===== config.mk =====
export PLATFORM = asap7
export DESIGN_NAME = pipe_stage_elastic
export DESIGN_NICKNAME = d
export VERILOG_FILES = /design/src/rtl/pipe_pkg.sv /design/src/rtl/pipe_sat_counter.sv /design/src/rtl/pipe_stage_elastic.sv
export SDC_FILE = /design/constraint.sdc
export NUM_CORES = 1
export LEC_CHECK = 0
export BUFFER_PORTS_ARGS = -buffer_cell BUFx2_ASAP7_75t_R
export CAP_MARGIN = 30
export CORE_MARGIN = 1
export CORE_UTILIZATION = 33
export CORNER = TC
export CTS_CLUSTER_DIAMETER = 15
export DETAILED_ROUTE_END_ITERATION = 8
export GPL_TIMING_DRIVEN = 0
export MAX_ROUTING_LAYER = M5
export PLACE_DENSITY = 0.52
export SLEW_MARGIN = 40
export SYNTH_ARGS = -nofsm -noshare
export SYNTH_HDL_FRONTEND = slang
export SYNTH_SLANG_ARGS = --single-unit
export TNS_END_PERCENT = 50

===== constraint.sdc =====
# times in ps, capacitances in fF
create_clock -name clk_i -period 300 [get_ports clk_i]
set_input_delay 45 -clock clk_i [delete_from_list [all_inputs] [get_ports clk_i]]
set_output_delay 45 -clock clk_i [all_outputs]
set_load 2 [all_outputs]

===== src/rtl/pipe_pkg.sv =====
// Shared definitions for the elastic inter-stage pipeline registers:
// stage payload widths, packed payload/control layouts and the bubble value.
package pipe_pkg;

   // EX/MEM payload: ALU result, store data and destination register
   typedef struct packed {
      logic [31:0] alu_result;
      logic [31:0] store_data;
      logic [4:0]  rd;
   } exmem_payload_t;

   // EX/MEM control bits carried alongside the payload
   typedef struct packed {
      logic reg_write;
      logic mem_to_reg;
      logic mem_read;
      logic mem_write;
   } exmem_ctrl_t;

   // ID/EX payload: both source operands, immediate and register indices
   typedef struct packed {
      logic [31:0] rs1_data;
      logic [31:0] rs2_data;
      logic [31:0] imm;
      logic [4:0]  rs1;
      logic [4:0]  rs2;
      logic [4:0]  rd;
   } idex_payload_t;

   // ID/EX control bits: execute-stage controls plus the EX/MEM set
   typedef struct packed {
      logic        alu_src;
      logic [1:0]  alu_op;
      logic        branch;
      exmem_ctrl_t later;
   } idex_ctrl_t;

   localparam int DATA_W_EXMEM = $bits(exmem_payload_t);
   localparam int CTRL_W_EXMEM = $bits(exmem_ctrl_t);
   localparam int DATA_W_IDEX  = $bits(idex_payload_t);
   localparam int CTRL_W_IDEX  = $bits(idex_ctrl_t);

   // Control value of a bubble: every control bit inactive
   localparam logic [63:0] CTRL_BUBBLE = '0;

endpackage


===== src/rtl/pipe_sat_counter.sv =====
// Saturating up-counter used for performance statistics; it sticks at the
// all-ones value instead of wrapping so long stalls never read as short ones.
module pipe_sat_counter #(
   parameter int CNT_W = 16
) (
   input  logic             clk,
   input  logic             rst,
   input  logic             inc,
   input  logic             clr,
   output logic [CNT_W-1:0] count
);

   // Count up on inc until all ones; reset and clear both return to zero
   always_ff @(posedge clk) begin
      if (rst || clr) begin
         count <= '0;
      end else if (inc && (count != {CNT_W{1'b1}})) begin
         count <= count + CNT_W'(1);
      end
   end

endmodule


===== src/rtl/pipe_stage_elastic.sv =====
// Elastic pipeline register between two stages: valid/ready handshake, an
// optional skid entry that keeps in_ready_o free of out_ready_i, flush to
// bubble, a global start enable and a saturating backpressure counter.
module pipe_stage_elastic
   import pipe_pkg::*;
#(
   parameter int DATA_W = DATA_W_EXMEM,
   parameter int CTRL_W = CTRL_W_EXMEM,
   parameter int SKID   = 1,
   parameter int CNT_W  = 16
) (
   input  logic              clk_i,
   input  logic              rst_i,
   input  logic              start_i,
   input  logic              flush_i,
   input  logic              in_valid_i,
   output logic              in_ready_o,
   input  logic [CTRL_W-1:0] in_ctrl_i,
   input  logic [DATA_W-1:0] in_data_i,
   output logic              out_valid_o,
   input  logic              out_ready_i,
   output logic [CTRL_W-1:0] out_ctrl_o,
   output logic [DATA_W-1:0] out_data_o,
   output logic [CNT_W-1:0]  stall_cnt_o
);

   logic              main_v, main_v_n;
   logic [CTRL_W-1:0] main_ctrl, main_ctrl_n;
   logic [DATA_W-1:0] main_data, main_data_n;
   logic              skid_v, skid_v_n;
   logic [CTRL_W-1:0] skid_ctrl, skid_ctrl_n;
   logic [DATA_W-1:0] skid_data, skid_data_n;
   logic              in_ready;
   logic              acc;
   logic              pop;
   logic              stall;

   // Ready: registered (skid occupancy only) with a skid entry, otherwise
   // a pass-through that lets a pop free the main entry in the same cycle
   always_comb begin
      in_ready = 1'b0;
      if (SKID != 0) begin
         in_ready = start_i & ~skid_v;
      end else begin
         in_ready = start_i & (~main_v | out_ready_i);
      end
   end

   assign acc         = in_valid_i & in_ready;
   assign pop         = main_v & out_ready_i & start_i;
   assign stall       = start_i & main_v & ~out_ready_i;
   assign in_ready_o  = in_ready;
   assign out_valid_o = main_v;
   assign out_ctrl_o  = main_v ? main_ctrl : CTRL_W'(CTRL_BUBBLE);
   assign out_data_o  = main_data;

   // Next entry contents: flush clears valids and control, otherwise pop
   // and accept are combined so the entries always drain in arrival order
   always_comb begin
      main_v_n    = main_v;
      main_ctrl_n = main_ctrl;
      main_data_n = main_data;
      skid_v_n    = skid_v;
      skid_ctrl_n = skid_ctrl;
      skid_data_n = skid_data;
      if (flush_i) begin
         main_v_n    = 1'b0;
         main_ctrl_n = CTRL_W'(CTRL_BUBBLE);
         skid_v_n    = 1'b0;
         skid_ctrl_n = CTRL_W'(CTRL_BUBBLE);
      end else if (start_i) begin
         if (skid_v && pop) begin
            main_ctrl_n = skid_ctrl;
            main_data_n = skid_data;
            skid_v_n    = 1'b0;
         end else if (acc && (!main_v || pop)) begin
            main_v_n    = 1'b1;
            main_ctrl_n = in_ctrl_i;
            main_data_n = in_data_i;
         end else if (acc && (SKID != 0)) begin
            skid_v_n    = 1'b1;
            skid_ctrl_n = in_ctrl_i;
            skid_data_n = in_data_i;
         end else if (pop) begin
            main_v_n = 1'b0;
         end
      end
   end

   // Entry registers with synchronous reset that overrides flush and start
   always_ff @(posedge clk_i) begin
      if (rst_i) begin
         main_v    <= 1'b0;
         main_ctrl <= '0;
         main_data <= '0;
         skid_v    <= 1'b0;
         skid_ctrl <= '0;
         skid_data <= '0;
      end else begin
         main_v    <= main_v_n;
         main_ctrl <= main_ctrl_n;
         main_data <= main_data_n;
         skid_v    <= skid_v_n;
         skid_ctrl <= skid_ctrl_n;
         skid_data <= skid_data_n;
      end
   end

   pipe_sat_counter #(
      .CNT_W (CNT_W)
   ) u_stall_cnt (
      .clk   (clk_i),
      .rst   (rst_i),
      .inc   (stall),
      .clr   (1'b0),
      .count (stall_cnt_o)
   );

endmodule


# == Word level (Yosys, flattened, before mapping) ==
# Index checks and enable logic that the tools add are counted.
# op_classes
add_sub_neg,1
n_eq_ne,3
muxes,11
bitwise,11
reduce_logical,15
# ops
op,n
$mux W69,2
$add A16 B1 Y16 const B,1
$ne A16 B16 Y1 const B,1
$mux W4,3
$reduce_and A4 Y1,2
$and A1 B1 Y1,6
$mux W1,6
$reduce_and A3 Y1,2
$reduce_bool A2 Y1,3
$not A1 Y1,5
$reduce_and A5 Y1,1
$logic_and A1 B1 Y1,3
$ne A2 B1 Y1 const B,1
$ne A2 B2 Y1 const B,1
$reduce_and A2 Y1,1
$reduce_or A2 Y1,1
$logic_not A1 Y1,1
$logic_or A1 B1 Y1,1
# word_totals
ff_bits,164
inputBits,79
output_inout_bits,91
elab_cells,48

# == Longest topological paths before layout ==
# depth
ltp_word,6
depth_mapped,7
mapped_depth_nobuf,4

# == By module ==
# From an unflattened synthesis, not the netlist that was laid out.
# unflattened
cells_unflattened,928
hier_area_um2,113.126
# by_module_without_submodules
mod,n_inst,cells_per_inst,area_per_inst_um2,seq_area_each_um2
pipe_stage_elastic,1,825,100.150,43.157
pipe_sat_counter,1,103,12.976,4.666

# == Worst setup path before layout ==
# No wires, ideal clock.
# synth_path
kind,reg-to-reg
start,register u_stall_cnt.count[6]
end,register u_stall_cnt.count[9]
setup_ps,20.2
arrival_ps,248.4
required_time_ps,279.8
setup_slack_ps,31.4
path_stages_with_launch,6
path_buffers,1
synth_period_minus_slack_ps,268.6
path_cell_list,DFFHQNx1 -> OR4x1 -> OR5x2 -> BUFx6f -> OAI21x1 -> AND3x2
# synth_between
elab_chain_len,2
elab_cells_between_ends,3
classes_between,1 x add/sub; 1 x eq/ne; 1 x reduce/logical
# synth_lines
element,line,rtl
from (decl),pipe_sat_counter.sv:10,output logic [CNT_W-1:0] count
from (signal assigned),pipe_sat_counter.sv:18,count <= count + CNT_W'(1);
"parallel branches: the longest is 2 deep, another holds $add A16 B1 Y16",--,
# Several ways; the timed one is not identified.
# A chain may end at the register's enable or synchronous reset.

# == Worst setup path in the final report ==
# layout_path
start,register main_v (netlist: out_valid_o)
end,output out_valid_o
# layout_rtl
element,line,rtl
from (decl),pipe_stage_elastic.sv:27,"logic main_v, main_v_n;"
from (signal assigned),pipe_stage_elastic.sv:100,main_v <= main_v_n;
to (decl),pipe_stage_elastic.sv:20,"output logic out_valid_o,"
# No word-level cell between the ends.

==> impl_results.md <==
* Num Clock Sinks at 164
* H-Tree Depth at 4
* Adder-Cell Fraction of Synth Area at 0%
* M2 Wirelength at 1320 µm
* Critical path buffers and inverters at 3
* Total CTS buffers at 17
* Worst-path maximum fanout at 15
* Final Hold Viols at 0
* Layout Nets at 1281
* MaxCap Viol Count at 0
* GPL Wtd Cong at 0.577
* Clock tree buffer depth at 2
* Detailed placer's ending HPWL at 2160 µm
* Family with the most delay on the worst path: buffers and inverters
* FF+latch count, synth at 164
* Worst Path Required at 255 ps
* Slew Limit Fails at 0
* Post-synthesis compound-gate area fraction at 23.2%
* DRC at 0
* M4 wire length at 191 µm
* Max layer used: M5
* CP arrival at 246 ps
* Power Dens Cells at 10400 nW/µm²
* Period utilization at 96.9%
* Final ANT Viol Nets at 0
* Final setup TNS at 0 ps
* Slew @ Worst Pin at 99.3 ps
* Mapped Area at 116 µm²
* Number of global-route vias before repair at 8813
* Syn. warnings at 1
* CP endpoint kind: primary output
* VDD IR-drop max at 3.91 mV
* Core box area at 348 µm²
* Status: finished clean
* Row cnt at 69
* First-pass GRT wire length at 4600 µm
* Crit-path max cell delay at 58 ps
* Clock-pin slew on the worst setup and hold paths at 20 ps
* CTS tree: done
* DR WL M3 at 1370 µm
* # setup viols final at 0
* Worst-path cell chain: INVx2, BUFx3, BUFx2
* Syn Nets at 1019
* Crit start category: flip-flop
* Seq/Total Area, Yosys at 41.2%
* Detailed Routing Iterations Pass 1 at 4
* Initial Util at 33.3%
* Worst-skew pair later-pin latency at 85 ps
* GRT Total Usage at 11.0%
* Number of diodes at 0
* Mapped Cells at 940
* F_max at 3440 MHz
* IO Count at 170
* DIE HEIGHT at 20.8 µm
* Area grow syn2layout at 24.7%
* Total grt overflow at 0
* XOR/XNOR Fraction of Synth Area at 0%
* Worst hold-check path type: input port to flip-flop
* Root buf cell: BUFx4
* Ratio of cells with drive above 1 in the final layout at 44.4%
* Port bufs at 167
* Pin count of the biggest net entering global routing at 17
* Post-synth cell types at 29
* 1st-iter DRT viols at 204
* Routed vias/inst at 6.81
* Chip Width at 20.8 µm
* Period minus WS final at 291 ps
* Leakage at 137 nW
* Syn avg cell area at 0.123 µm²
* Worst Skew at 5.95 ps
* Slew margin rel. at 69.0%
* Largest family of logic cells by synthesized area: compound AO/OA/AOI/OAI gates
* Finished Cell Area at 145 µm²
* Placed Instance Area at 132 µm²
* Via count of the routed design at 9208
* CP Class: flip-flop to primary output
* Total Wirelength at 2980 µm
* Slowest cell on crit path: DFFHQNx1
* Drt wl/cell at 2.20 µm
* RSZ-0062 raised after global routing: yes
* Die area at 431 µm²
* Fraction of the mapped netlist area in simple logic gates at 22.7%
## registers in the layout, summed over array words and instances, names as in the netlist
name               cells
main_ctrl              4
out_data_o            69
skid_data             69
skid_v                 1
u_stall_cnt.count     16
out_valid_o            1
skid_ctrl              4
## per-layer routing
layer  vias up  track usage (%)
M1        3771                -
M2        4931             20.2
M3         407             16.1
M4          99             2.63
M5           0             2.29
M6           0                -
M7           -                -
## cell families (layout without fill, tap and decap cells)
kind of cell,count (synthesis),after routing
compound gates,249,249
buf+inv,258,533
flops,164,164
simple gates,269,269
## layout make-up
| type | count | area (µm²) |
|---|---|---|
| buffer | 94 | 7.76 |
| clock buffer | 21 | 4.75 |
| clock inverter | 11 | 2.03 |
| fill | 1857 | 203 |
| inverter | 163 | 7.19 |
| multi-input combinational | 518 | 53.3 |
| sequential | 164 | 47.8 |
| tap | 138 | 4.02 |
| timing repair buffer | 244 | 17.8 |
## power by group
| part | internal [mW] | leakage, nW | total, mW | switching, mW |
|---|---|---|---|---|
| sequential | 0.669 | 36.2 | 0.681 | 0.0116 |
| clock | 0.360 | 8.75 | 0.651 | 0.291 |
| combinational | 0.0843 | 92.5 | 0.166 | 0.0814 |
## cells in the final DEF, fill, tap and decap left out, drive strengths merged, types with 8 or more instances in the layout
master  count
INV       170
OAI21      12
AND3        8
OR4         9
AND5       74
BUF       359
OA211     152
NOR2        9
DFFHQN    164
AO21       79
NAND2     151
## worst reg2reg max path, stage by stage, from the launching register on
cell and delay [ps]:
DFFHQNx1 58, BUFx3 29, OR2x2 26, AO211x2 28
BUFx3 31, BUFx2 49, NAND2x1 20, OA211x2 28
## cells in the mapped netlist
cell type  instances  area [µm²]
AND2x2             2       0.175
AND3x1             5       0.437
AND3x2             3       0.306
AND4x1             3       0.306
AND5x1            74        8.63
AO211x2            2       0.467
AO21x1            79        6.91
AOI21x1            4       0.467
BUFx2             69        5.03
BUFx3             18        1.57
BUFx4f             1       0.117
BUFx6f             7        1.02
DFFHQNx1         164        47.8
INVx1            161        7.04
INVx2              1      0.0583
INVx3              1      0.0729
NAND2x1          150        13.1
NAND2x2            1       0.146
NAND3x1            1       0.160
NOR2x1             9       0.787
NOR3x1             2       0.321
OA211x2          152        17.7
OAI21x1           12        1.40
OR2x2              4       0.350
OR3x1              2       0.175
OR4x1              7       0.714
OR4x2              2       0.233
OR5x1              3       0.350
OR5x2              1       0.131
## worst paths after layout
check	slack, ps	cells past startpoint	from	end
worst max-delay path	9	3	out_valid_o$_SDFFE_PP0P_	out_valid_o
worst max register to register	15	7	out_valid_o$_SDFFE_PP0P_	out_data_o[2]$_SDFFE_PP0P_
worst min-delay path	7	3	in_data_i[18]	skid_data[18]$_SDFFE_PP0P_
worst min register to register	59	1	u_stall_cnt.count[11]$_SDFFE_PP0P_	u_stall_cnt.count[11]$_SDFFE_PP0P_
## metrics by stage
stage / util (%) / setup WS (ps) / std cells / hold slack [ps] / total power, mW
final: 41.6 / 9.29 / 1353 / 6.64 / 1.50
after detailed placement: 38.0 / 5.04 / 1245 / 57.9 / 0.855
after CTS: 41.5 / 1.15 / 1353 / 3.49 / 1.51
after global placement: 38.0 / 3.49 / 1245 / 58.3 / 0.856
after floorplan: - / 31.4 / 940 / 39.7 / 0.800
after global routing: 41.6 / -3.43 / 1353 / 0.171 / 1.53
## repair_timing
item,4_1_cts,5_1_grt
cloned,0,0
pin swaps,0,0
gates resized for setup,2,3
setup buffers,1,0
hold buffers,76,0
hold endpoints to repair,76,0
endpoints found under the setup margin,4,5
Note: power is estimated with default switching activity, not from simulation.
